## config.mk

```make
export PLATFORM = asap7
export DESIGN_NAME = pipeline_ctrl_flat
export DESIGN_NICKNAME = d
export VERILOG_FILES = /design/src/rtl/pipeline_ctrl_pkg.sv /design/src/rtl/pipeline_ctrl_if.sv /design/src/rtl/pipeline_ctrl_hazard_detect.sv /design/src/rtl/pipeline_ctrl.sv /design/src/flat_wrapper.sv
export SDC_FILE = /design/constraint.sdc
export NUM_CORES = 1
export LEC_CHECK = 0
export ABC_AREA = 1
export BUFFER_PORTS_ARGS = -buffer_cell BUFx2_ASAP7_75t_R
export CORE_ASPECT_RATIO = 1.2
export CORE_MARGIN = 2
export CORE_UTILIZATION = 31
export CORNER = BC
export DETAILED_ROUTE_END_ITERATION = 8
export PLACE_DENSITY_LB_ADDON = 0.25
export SETUP_SLACK_MARGIN = 50.0
export SYNTH_ARGS = -nofsm -noshare
export SYNTH_HDL_FRONTEND = slang
export SYNTH_HIERARCHICAL = 1
export SYNTH_MINIMUM_KEEP_SIZE = 0
export SYNTH_SLANG_ARGS = --single-unit
```

## constraint.sdc

```tcl
# times in ps, capacitances in fF
create_clock -name clk_i -period 220 [get_ports clk_i]
set_input_delay 22 -clock clk_i [delete_from_list [all_inputs] [get_ports clk_i]]
set_output_delay 22 -clock clk_i [all_outputs]
set_load 5 [all_outputs]
```

## src/rtl/pipeline_ctrl_pkg.sv

```systemverilog
// Shared encodings and defaults for the pipeline sequencer: FSM states,
// register-address width and the per-stage control bundle.
package pipeline_ctrl_pkg;

  localparam int REG_W        = 5;
  localparam int WAIT_W       = 8;
  localparam int DEF_MAX_WAIT = 16;
  localparam int DEF_CNT_W    = 16;

  localparam logic [1:0] ST_IDLE     = 2'd0;
  localparam logic [1:0] ST_RUN      = 2'd1;
  localparam logic [1:0] ST_MEM_WAIT = 2'd2;
  localparam logic [1:0] ST_HALT     = 2'd3;

  typedef struct packed {
    logic pc_write;
    logic pc_src;
    logic ifid_write;
    logic ifid_flush;
    logic idex_bubble;
    logic exmem_write;
    logic exmem_flush;
    logic memwb_bubble;
  } ctrl_t;

  // Whole pipeline parked: nothing advances and control-zero enters ID/EX and MEM/WB.
  localparam ctrl_t CTRL_IDLE      = '{1'b0, 1'b0, 1'b0, 1'b0, 1'b1, 1'b0, 1'b0, 1'b1};
  localparam ctrl_t CTRL_MEM_STALL = '{1'b0, 1'b0, 1'b0, 1'b0, 1'b0, 1'b0, 1'b0, 1'b1};
  localparam ctrl_t CTRL_BRANCH    = '{1'b1, 1'b1, 1'b1, 1'b1, 1'b1, 1'b1, 1'b1, 1'b0};
  localparam ctrl_t CTRL_LOAD_USE  = '{1'b0, 1'b0, 1'b0, 1'b0, 1'b1, 1'b1, 1'b0, 1'b0};
  localparam ctrl_t CTRL_ADVANCE   = '{1'b1, 1'b0, 1'b1, 1'b0, 1'b0, 1'b1, 1'b0, 1'b0};

endpackage

```

## src/rtl/pipeline_ctrl_if.sv

```systemverilog
// Bundle between the pipeline sequencer (master) and the datapath/memory side (slave).
interface pipeline_ctrl_if #(
  parameter int CNT_W = pipeline_ctrl_pkg::DEF_CNT_W
);
  import pipeline_ctrl_pkg::*;

  logic             start_i;
  logic             IDEX_MemRead_i;
  logic [REG_W-1:0] IDEX_RDaddr_i;
  logic [REG_W-1:0] IFID_RS1addr_i;
  logic [REG_W-1:0] IFID_RS2addr_i;
  logic             EXMEM_Branch_i;
  logic             EXMEM_Zero_i;
  logic             EXMEM_MemRead_i;
  logic             EXMEM_MemWrite_i;
  logic             mem_ack_i;
  logic             mem_req_o;
  logic             PCWrite_o;
  logic             PCSrc_o;
  logic             IFID_Write_o;
  logic             IFID_Flush_o;
  logic             IDEX_Bubble_o;
  logic             EXMEM_Write_o;
  logic             EXMEM_Flush_o;
  logic             MEMWB_Bubble_o;
  logic             timeout_o;
  logic [CNT_W-1:0] stall_cnt_o;

  modport master (
    input  start_i, IDEX_MemRead_i, IDEX_RDaddr_i, IFID_RS1addr_i, IFID_RS2addr_i,
           EXMEM_Branch_i, EXMEM_Zero_i, EXMEM_MemRead_i, EXMEM_MemWrite_i, mem_ack_i,
    output mem_req_o, PCWrite_o, PCSrc_o, IFID_Write_o, IFID_Flush_o, IDEX_Bubble_o,
           EXMEM_Write_o, EXMEM_Flush_o, MEMWB_Bubble_o, timeout_o, stall_cnt_o
  );

  modport slave (
    output start_i, IDEX_MemRead_i, IDEX_RDaddr_i, IFID_RS1addr_i, IFID_RS2addr_i,
           EXMEM_Branch_i, EXMEM_Zero_i, EXMEM_MemRead_i, EXMEM_MemWrite_i, mem_ack_i,
    input  mem_req_o, PCWrite_o, PCSrc_o, IFID_Write_o, IFID_Flush_o, IDEX_Bubble_o,
           EXMEM_Write_o, EXMEM_Flush_o, MEMWB_Bubble_o, timeout_o, stall_cnt_o
  );

endinterface

```

## src/rtl/pipeline_ctrl_hazard_detect.sv

```systemverilog
// Load-use detector: a load in ID/EX whose destination feeds the instruction in IF/ID.
module hazard_detect
  import pipeline_ctrl_pkg::*;
(
  input  logic             idex_mem_read,
  input  logic [REG_W-1:0] idex_rd,
  input  logic [REG_W-1:0] ifid_rs1,
  input  logic [REG_W-1:0] ifid_rs2,
  output logic             stall_lu
);

  // x0 is hardwired to zero, so a load targeting it never creates a dependency.
  assign stall_lu = idex_mem_read && (idex_rd != '0) &&
                    ((idex_rd == ifid_rs1) || (idex_rd == ifid_rs2));

endmodule

```

## src/rtl/pipeline_ctrl.sv

```systemverilog
// Central sequencer for the 5-stage pipeline registers: arbitrates memory stalls,
// taken branches and load-use hazards into per-stage enable/flush/bubble controls.
module pipeline_ctrl
  import pipeline_ctrl_pkg::*;
#(
  parameter int MAX_WAIT = DEF_MAX_WAIT,
  parameter int CNT_W    = DEF_CNT_W
) (
  input  logic                 clk_i,
  input  logic                 rst_i,
  pipeline_ctrl_if.master      bus
);

  localparam logic [WAIT_W-1:0] WAIT_LIMIT = WAIT_W'(MAX_WAIT);

  logic [1:0]        state, state_nxt;
  logic [WAIT_W-1:0] wait_cnt, wait_cnt_nxt;
  logic              timeout_q, timeout_set;
  logic [CNT_W-1:0]  stall_cnt;
  logic              active, memop, mem_stall, branch_taken, stall_lu;
  ctrl_t             ctrl;

  hazard_detect u_hazard_detect (
    .idex_mem_read (bus.IDEX_MemRead_i),
    .idex_rd       (bus.IDEX_RDaddr_i),
    .ifid_rs1      (bus.IFID_RS1addr_i),
    .ifid_rs2      (bus.IFID_RS2addr_i),
    .stall_lu      (stall_lu)
  );

  assign active       = !rst_i && ((state == ST_RUN) || (state == ST_MEM_WAIT));
  assign memop        = bus.EXMEM_MemRead_i || bus.EXMEM_MemWrite_i;
  assign mem_stall    = memop && !bus.mem_ack_i;
  assign branch_taken = bus.EXMEM_Branch_i && bus.EXMEM_Zero_i;

  // NOTE: every always_comb output gets a default up front so no path infers a latch.
  always_comb begin
    ctrl          = CTRL_IDLE;
    bus.mem_req_o = 1'b0;
    if (active) begin
      bus.mem_req_o = memop;
      if (mem_stall)         ctrl = CTRL_MEM_STALL;
      else if (branch_taken) ctrl = CTRL_BRANCH;
      else if (stall_lu)     ctrl = CTRL_LOAD_USE;
      else                   ctrl = CTRL_ADVANCE;
    end
  end

  assign bus.PCWrite_o      = ctrl.pc_write;
  assign bus.PCSrc_o        = ctrl.pc_src;
  assign bus.IFID_Write_o   = ctrl.ifid_write;
  assign bus.IFID_Flush_o   = ctrl.ifid_flush;
  assign bus.IDEX_Bubble_o  = ctrl.idex_bubble;
  assign bus.EXMEM_Write_o  = ctrl.exmem_write;
  assign bus.EXMEM_Flush_o  = ctrl.exmem_flush;
  assign bus.MEMWB_Bubble_o = ctrl.memwb_bubble;
  assign bus.timeout_o      = timeout_q;
  assign bus.stall_cnt_o    = stall_cnt;

  always_comb begin
    state_nxt    = state;
    wait_cnt_nxt = wait_cnt;
    timeout_set  = 1'b0;
    case (state)
      ST_IDLE: if (bus.start_i) state_nxt = ST_RUN;
      ST_RUN: begin
        if (mem_stall) begin
          state_nxt    = ST_MEM_WAIT;
          wait_cnt_nxt = WAIT_W'(1);
        end
      end
      ST_MEM_WAIT: begin
        // An ack releases in the same cycle; otherwise give up once the budget is spent.
        if (!mem_stall) begin
          state_nxt    = ST_RUN;
          wait_cnt_nxt = '0;
        end else if (wait_cnt == WAIT_LIMIT) begin
          state_nxt   = ST_HALT;
          timeout_set = 1'b1;
        end else begin
          wait_cnt_nxt = wait_cnt + WAIT_W'(1);
        end
      end
      ST_HALT: state_nxt = ST_HALT;
      default: state_nxt = ST_IDLE;
    endcase
  end

  // NOTE: sequential state uses non-blocking assignments so all registers update together.
  always_ff @(posedge clk_i) begin
    if (rst_i) begin
      state     <= ST_IDLE;
      wait_cnt  <= '0;
      timeout_q <= 1'b0;
      stall_cnt <= '0;
    end else begin
      state     <= state_nxt;
      wait_cnt  <= wait_cnt_nxt;
      timeout_q <= timeout_q || timeout_set;
      if (active && !ctrl.pc_write && (stall_cnt != '1))
        stall_cnt <= stall_cnt + CNT_W'(1);
    end
  end

endmodule

```

## src/flat_wrapper.sv

```systemverilog
// flat-port wrapper written by rule: the top's interface ports become plain ports
module pipeline_ctrl_flat import pipeline_ctrl_pkg::*;
#(
  parameter int MAX_WAIT = DEF_MAX_WAIT,
  parameter int CNT_W    = DEF_CNT_W
)
  (clk_i, rst_i, bus_start_i, bus_IDEX_MemRead_i, bus_IDEX_RDaddr_i, bus_IFID_RS1addr_i, bus_IFID_RS2addr_i, bus_EXMEM_Branch_i, bus_EXMEM_Zero_i, bus_EXMEM_MemRead_i, bus_EXMEM_MemWrite_i, bus_mem_ack_i, bus_mem_req_o, bus_PCWrite_o, bus_PCSrc_o, bus_IFID_Write_o, bus_IFID_Flush_o, bus_IDEX_Bubble_o, bus_EXMEM_Write_o, bus_EXMEM_Flush_o, bus_MEMWB_Bubble_o, bus_timeout_o, bus_stall_cnt_o);
  pipeline_ctrl_if #(.CNT_W(CNT_W)) bus_i ();
  input  logic clk_i;
  input  logic rst_i;
  input wire logic [$bits(bus_i.start_i)-1:0] bus_start_i;
  input wire logic [$bits(bus_i.IDEX_MemRead_i)-1:0] bus_IDEX_MemRead_i;
  input wire logic [$bits(bus_i.IDEX_RDaddr_i)-1:0] bus_IDEX_RDaddr_i;
  input wire logic [$bits(bus_i.IFID_RS1addr_i)-1:0] bus_IFID_RS1addr_i;
  input wire logic [$bits(bus_i.IFID_RS2addr_i)-1:0] bus_IFID_RS2addr_i;
  input wire logic [$bits(bus_i.EXMEM_Branch_i)-1:0] bus_EXMEM_Branch_i;
  input wire logic [$bits(bus_i.EXMEM_Zero_i)-1:0] bus_EXMEM_Zero_i;
  input wire logic [$bits(bus_i.EXMEM_MemRead_i)-1:0] bus_EXMEM_MemRead_i;
  input wire logic [$bits(bus_i.EXMEM_MemWrite_i)-1:0] bus_EXMEM_MemWrite_i;
  input wire logic [$bits(bus_i.mem_ack_i)-1:0] bus_mem_ack_i;
  output wire logic [$bits(bus_i.mem_req_o)-1:0] bus_mem_req_o;
  output wire logic [$bits(bus_i.PCWrite_o)-1:0] bus_PCWrite_o;
  output wire logic [$bits(bus_i.PCSrc_o)-1:0] bus_PCSrc_o;
  output wire logic [$bits(bus_i.IFID_Write_o)-1:0] bus_IFID_Write_o;
  output wire logic [$bits(bus_i.IFID_Flush_o)-1:0] bus_IFID_Flush_o;
  output wire logic [$bits(bus_i.IDEX_Bubble_o)-1:0] bus_IDEX_Bubble_o;
  output wire logic [$bits(bus_i.EXMEM_Write_o)-1:0] bus_EXMEM_Write_o;
  output wire logic [$bits(bus_i.EXMEM_Flush_o)-1:0] bus_EXMEM_Flush_o;
  output wire logic [$bits(bus_i.MEMWB_Bubble_o)-1:0] bus_MEMWB_Bubble_o;
  output wire logic [$bits(bus_i.timeout_o)-1:0] bus_timeout_o;
  output wire logic [$bits(bus_i.stall_cnt_o)-1:0] bus_stall_cnt_o;
  assign bus_i.start_i = bus_start_i;
  assign bus_i.IDEX_MemRead_i = bus_IDEX_MemRead_i;
  assign bus_i.IDEX_RDaddr_i = bus_IDEX_RDaddr_i;
  assign bus_i.IFID_RS1addr_i = bus_IFID_RS1addr_i;
  assign bus_i.IFID_RS2addr_i = bus_IFID_RS2addr_i;
  assign bus_i.EXMEM_Branch_i = bus_EXMEM_Branch_i;
  assign bus_i.EXMEM_Zero_i = bus_EXMEM_Zero_i;
  assign bus_i.EXMEM_MemRead_i = bus_EXMEM_MemRead_i;
  assign bus_i.EXMEM_MemWrite_i = bus_EXMEM_MemWrite_i;
  assign bus_i.mem_ack_i = bus_mem_ack_i;
  assign bus_mem_req_o = bus_i.mem_req_o;
  assign bus_PCWrite_o = bus_i.PCWrite_o;
  assign bus_PCSrc_o = bus_i.PCSrc_o;
  assign bus_IFID_Write_o = bus_i.IFID_Write_o;
  assign bus_IFID_Flush_o = bus_i.IFID_Flush_o;
  assign bus_IDEX_Bubble_o = bus_i.IDEX_Bubble_o;
  assign bus_EXMEM_Write_o = bus_i.EXMEM_Write_o;
  assign bus_EXMEM_Flush_o = bus_i.EXMEM_Flush_o;
  assign bus_MEMWB_Bubble_o = bus_i.MEMWB_Bubble_o;
  assign bus_timeout_o = bus_i.timeout_o;
  assign bus_stall_cnt_o = bus_i.stall_cnt_o;
  pipeline_ctrl #(.MAX_WAIT(MAX_WAIT), .CNT_W(CNT_W)) u_core (.clk_i(clk_i), .rst_i(rst_i), .bus(bus_i));
endmodule
```

# Word level (Yosys, flattened, before mapping)
# Cells that the tools add are included.
[word_totals]
ff_bits = 27
input_bits = 24
[op_classes]
eq_ne = 11
n_mux = 17
n_reduce_logical = 19
n_addsub = 2
[ops]
columns = ["operator", "n"]
rows = [
  ["8-bit two-way mux", 7],
  ["16-bit by 1-bit adder with 16-bit output, second input constant", 1],
  ["16-bit != test, second input constant", 1],
  ["8-bit one-hot mux with 2 select lines", 1],
  ["5-bit == test", 2],
  ["8-bit by 1-bit adder with 8-bit output, second input constant", 1],
  ["8-bit by 5-bit == test with 1-bit output, second input constant", 1],
  ["2-bit two-way mux", 4],
  ["2-bit one-hot mux with 4 select lines", 1],
  ["1-bit logical AND", 7],
  ["3-bit != test, second input constant", 2],
  ["3-bit AND reduction", 2],
  ["5-bit nonzero test", 1],
  ["2-bit == test, second input constant", 2],
  ["1-bit logical OR", 4],
  ["1-bit two-way mux", 4],
  ["1-bit zero test", 3],
  ["2-bit by 1-bit == test with 1-bit output, second input constant", 1],
  ["2-bit zero test", 1],
  ["2-bit by 1-bit != test with 1-bit output, second input constant", 1],
  ["2-bit != test, second input constant", 1],
  ["2-bit nonzero test", 1],
]

# Logic depth before layout (Yosys ltp)
[depth]
ltp_word = 10
depth_mapped = 12

# Modules after synthesis
# The synthesis kept the hierarchy.
[modules_own_cells]
columns = ["module", "seq_area_each_um2", "area_each_um2", "cells_each", "n_inst"]
rows = [
  ["pipeline_ctrl", 7.873, 29.947, 259, 1],
  ["hazard_detect", 0.000, 2.697, 19, 1],
]

# Worst setup path before layout
# Ideal clock, no wire load.
[synth_path]
kind = "flip-flop to flip-flop"
startpoint = "register u_core.stall_cnt[0], in the netlist u_core/bus.stall_cnt_o[0]"
endpoint = "register u_core.stall_cnt[3], in the netlist u_core/bus.stall_cnt_o[3]"
path_buffers = 1
required_ps = 208.4
t_arrival_ps = 182.1
synth_period_minus_slack_ps = 193.7
path_stages_with_launch = 9
path_slack_ps = 26.3
path_cell_list = "DFFHQNx1 NOR2x2 NAND2x2 NOR2x2 NAND2x1 OAI21x1 BUFx6f NAND2x1 AOI21x1"
[synth_via]
elab_chain_len = 2
word_cells_on_any_way = 3
cone_classes = "add/sub: 1; eq/ne: 1; reduce/logical: 1"
[synth_rtl]
columns = ["element", "line_no", "text"]
rows = [
  ["start, declared", "pipeline_ctrl.sv:19", "logic [CNT_W-1:0] stall_cnt;"],
  ["start signal, assigned", "pipeline_ctrl.sv:101", "stall_cnt <= stall_cnt + CNT_W'(1);"],
  ["branches (longest 2 deep; another with 16-bit by 1-bit adder with 16-bit output)", "-", ""],
]
# Several ways; the timed one is not identified.
# A chain may end at the register's enable or synchronous reset.

# Final worst setup path
[layout_path]
startpoint = "register u_core.state[1]"
endpoint = "output bus_MEMWB_Bubble_o"
[layout_via]
elab_chain_len = 4
word_cells_on_any_way = 5
cone_classes = "eq/ne: 2; mux: 1; reduce/logical: 2"
[layout_rtl]
columns = ["element", "line_no", "text"]
rows = [
  ["start, declared", "pipeline_ctrl.sv:16", "logic [1:0] state, state_nxt;"],
  ["start signal, assigned", "pipeline_ctrl.sv:97", "state <= state_nxt;"],
  ["2-bit by 1-bit == test with 1-bit output or 2-bit == test (tied branches)", "pipeline_ctrl.sv:31", "assign active = !rst_i && ((state == ST_RUN) || (state == ST_MEM_WAIT));"],
  ["1-bit logical OR *", "pipeline_ctrl.sv:31", ""],
  ["1-bit logical AND *", "pipeline_ctrl.sv:31", ""],
  ["8-bit two-way mux *", "pipeline_ctrl.sv:40", "if (active) begin"],
  ["end, declared", "flat_wrapper.sv:29", "output wire logic [$bits(bus_i.MEMWB_Bubble_o)-1:0] bus_MEMWB_Bubble_o;"],
]
# Mark *: on every way between the ends. The rest lies on a longest branch, timed or not.

==> results.sh <==
export IMPL_syn_to_final_growth_pct=31.4
export IMPL_syn_inst=278
export IMPL_die_w_um=13.4
export IMPL_grt_pass1_wl_um=1160
export IMPL_syn_area_um2=32.6
export IMPL_gp_congestion=0.526
export IMPL_crit_fanout=5
export IMPL_critPathKind="flop to output pin"
export IMPL_grt_pass1_vias=2539
export IMPL_ys_types=25
export IMPL_min_period_ps=201
export IMPL_diodes=0
export IMPL_cts_htree_levels=1
export IMPL_dp_hpwl_um=555
export IMPL_cp_start_kind="flop"
export IMPL_num_rows=41
export IMPL_critPathBufInv=4
export IMPL_synth_nets=302
export IMPL_vias_per_cell=5.42
export IMPL_fmax_mhz=4980
export IMPL_layout_nets=379
export IMPL_wirelength_um=705
export IMPL_regArea_um2=7.92
export IMPL_synth_top_cell_by_area="DFFHQNx1"
export IMPL_cap_viol_max_count=0
export IMPL_drc=0
export IMPL_slew_viol_final=0
export IMPL_clockRootBuffer="BUFx4"
export IMPL_ys_flop_type="DFFHQNx1"
export IMPL_post_place_cells=412
export IMPL_setup_viol=0
export IMPL_cpMostUsedCell="BUFx3"
export IMPL_fin_skew_ps=2.61
export IMPL_first_pass_iters=2
export IMPL_num_fill_cells=541
export IMPL_grt_usage_pct=4.34
export IMPL_antenna_left=0
export IMPL_cts_tree="done"
export IMPL_finalCritPeriodShare_pct=91.4
export IMPL_critPathTopFamily="buffers and inverters"
export IMPL_worst_pin_slew_ps=80.3
export IMPL_ios=50
export IMPL_port_buffer_count=49
export IMPL_maxSlewHeadroom_pct=74.9
export IMPL_core_um2=103
export IMPL_status="finished, final reports clean"
export IMPL_fin_cells=436
export IMPL_cp_slowest_cell="DFFHQNx1"
export IMPL_vdd_drop_max_mv=2.83
export IMPL_seq_area_frac_synth_pct=24.1
export IMPL_path_cells="BUFx3 -> NAND2x2 -> AOI21x1 -> BUFx3 -> AND2x2 -> INVx1 -> BUFx3"
export IMPL_grt_max_degree=24
export IMPL_yosysTopAreaCellShare_pct=24.1
export IMPL_die_area_um2=204
export IMPL_cts_buffers=3
export IMPL_synth_warnings=34
export IMPL_clk_pin_slew_ps=22
export IMPL_hold_buffers=0
export IMPL_hold_violations=0
export IMPL_grt_setup_unrepaired="yes"
export IMPL_async_flop_share_pct=0
export IMPL_worstPathArrival_ps=179
export IMPL_cpPeakStageDelay_ps=44
export IMPL_drt_iter0_drc=26
export IMPL_drive_gt1_share_pct=41.2
export IMPL_cts_sinks=27
export IMPL_worstSetupEndpointType="output pin"
export IMPL_yosysMostFrequentCell="NAND2x1"
export IMPL_die_y_um=15.2
export IMPL_grt_overflow=0
export IMPL_synth_area_per_cell_um2=0.117
export IMPL_finish_utilization_pct=41.7
export IMPL_ys_top_cells_by_count="53 x NAND2x1, 38 x AOI21x1, 36 x INVx1"
export IMPL_design_power_total_uw=473
export IMPL_hold_class="primary input to flop"
export IMPL_clock_latency_ps=41
export IMPL_tns_ps=0
export IMPL_synthTopCellsByArea="DFFHQNx1 24%, NAND2x1 14%, AOI21x1 14%, NOR2x1 8.3%, OAI21x1 7.5%"
export IMPL_multi_input_area_um2=23.3
export IMPL_leakagePower_uw=0.0294
export IMPL_wl_per_cell_um=1.62
export IMPL_power_density_nw_per_um2=11000
export IMPL_cts_max_path_buffers=2
export IMPL_synth_seq_cells=27
export IMPL_crit_required_ps=198
export IMPL_via_count=2363
export IMPL_floorplan_initialDensity_pct=31.8
[power breakdown]
group,internal (uW),switching [uW],leakage (uW),total [uW]
registers,193,5.82,0.00457,199
logic,75.6,101,0.0246,177
clock network,39.0,58.7,0.000272,97.7
total,308,166,0.0294,473
[repair_timing]
| item | CTS | global route |
|---|---|---|
| gates resized for setup | 39 | 5 |
| setup buffers | 17 | 1 |
| hold endpoints to repair | 0 | 0 |
| setup endpoints to repair | 32 | 26 |
| cloned | 2 | 0 |
| pin swaps | 24 | 4 |
[cells by family (layout without fill, tap and decap cells)]
logic type / after synthesis / count (layout) / synth area share [%]
compound gates: 62 / 62 / 22.0
flops: 27 / 27 / 24.1
buf+inv: 49 / 125 / 7.99
simple gates: 119 / 119 / 35.4
xor+xnor: 21 / 21 / 10.5
[stage by stage]
step | setup WS [ps] | hold WS, ps | cell area (um2)
CTS | 17.2 | 10.9 | 42.6
finish | 19.0 | 10.2 | 42.9
detailed placement | -10.6 | 36.4 | 39.0
global route | 10.5 | 12.0 | 42.9
floorplan | 29.1 | 35.3 | 32.8
global placement | -7.42 | 36.3 | 39.0
[worst paths after layout]
| kind | startpoint | depth (start not counted) | end | slack [ps] |
|---|---|---|---|---|
| worst min register to register | u_core/bus.stall_cnt_o[15] | 1 | u_core/bus.stall_cnt_o[15] | 37 |
| worst min-delay path | rst_i | 4 | u_core/bus.stall_cnt_o[12] | 10 |
| worst max-delay path | u_core/state[1] | 7 | bus_MEMWB_Bubble_o | 19 |
| worst max register to register | u_core/state[1] | 9 | u_core/bus.stall_cnt_o[14] | 40 |
[sequential cells by signal, summed over array words and instances (netlist names)]
signal                  cells
u_core/bus.stall_cnt_o     16
u_core/bus.timeout_o        1
u_core/wait_cnt             8
u_core/state                2
[worst register-to-register path, stage by stage, from the launching register on]
cell,delay (ps)
DFFHQNx1,45
BUFx3,18
NAND2x2,7
AOI21x1,11
BUFx3,16
NAND2x2,9
AOI21x1,18
BUFx6f,20
OAI21x1,17
AOI21x1,9
[metal layers]
layer	GRT usage, %	routed length, um	vias up
M3	10.6	396	72
M6	0	0	0
M5	1.60	48	0
M1	-	-	1014
M2	7.46	237	1235
M7	0	0	-
M4	1.16	22	42
[cell type report]
cell class / count / share of cell area (%)
clock buffers: 4 / 0.883
inverters: 41 / 4.45
multi-input cells: 202 / 54.2
flip-flops and latches: 27 / 18.5
well taps: 82 / 5.57
repair buffers: 80 / 16.4
[layout by cell type (no fill, tap or decap), drive strengths merged, types with 3 or more instances in the layout]
master	instances
OR4	3
AND3	7
DFFHQN	27
BUF	84
OAI21	21
INV	41
AND2	7
AOI21	38
XOR2	19
NAND2	57
NAND3	8
NOR2	34
(Power assumes the default switching activity.)
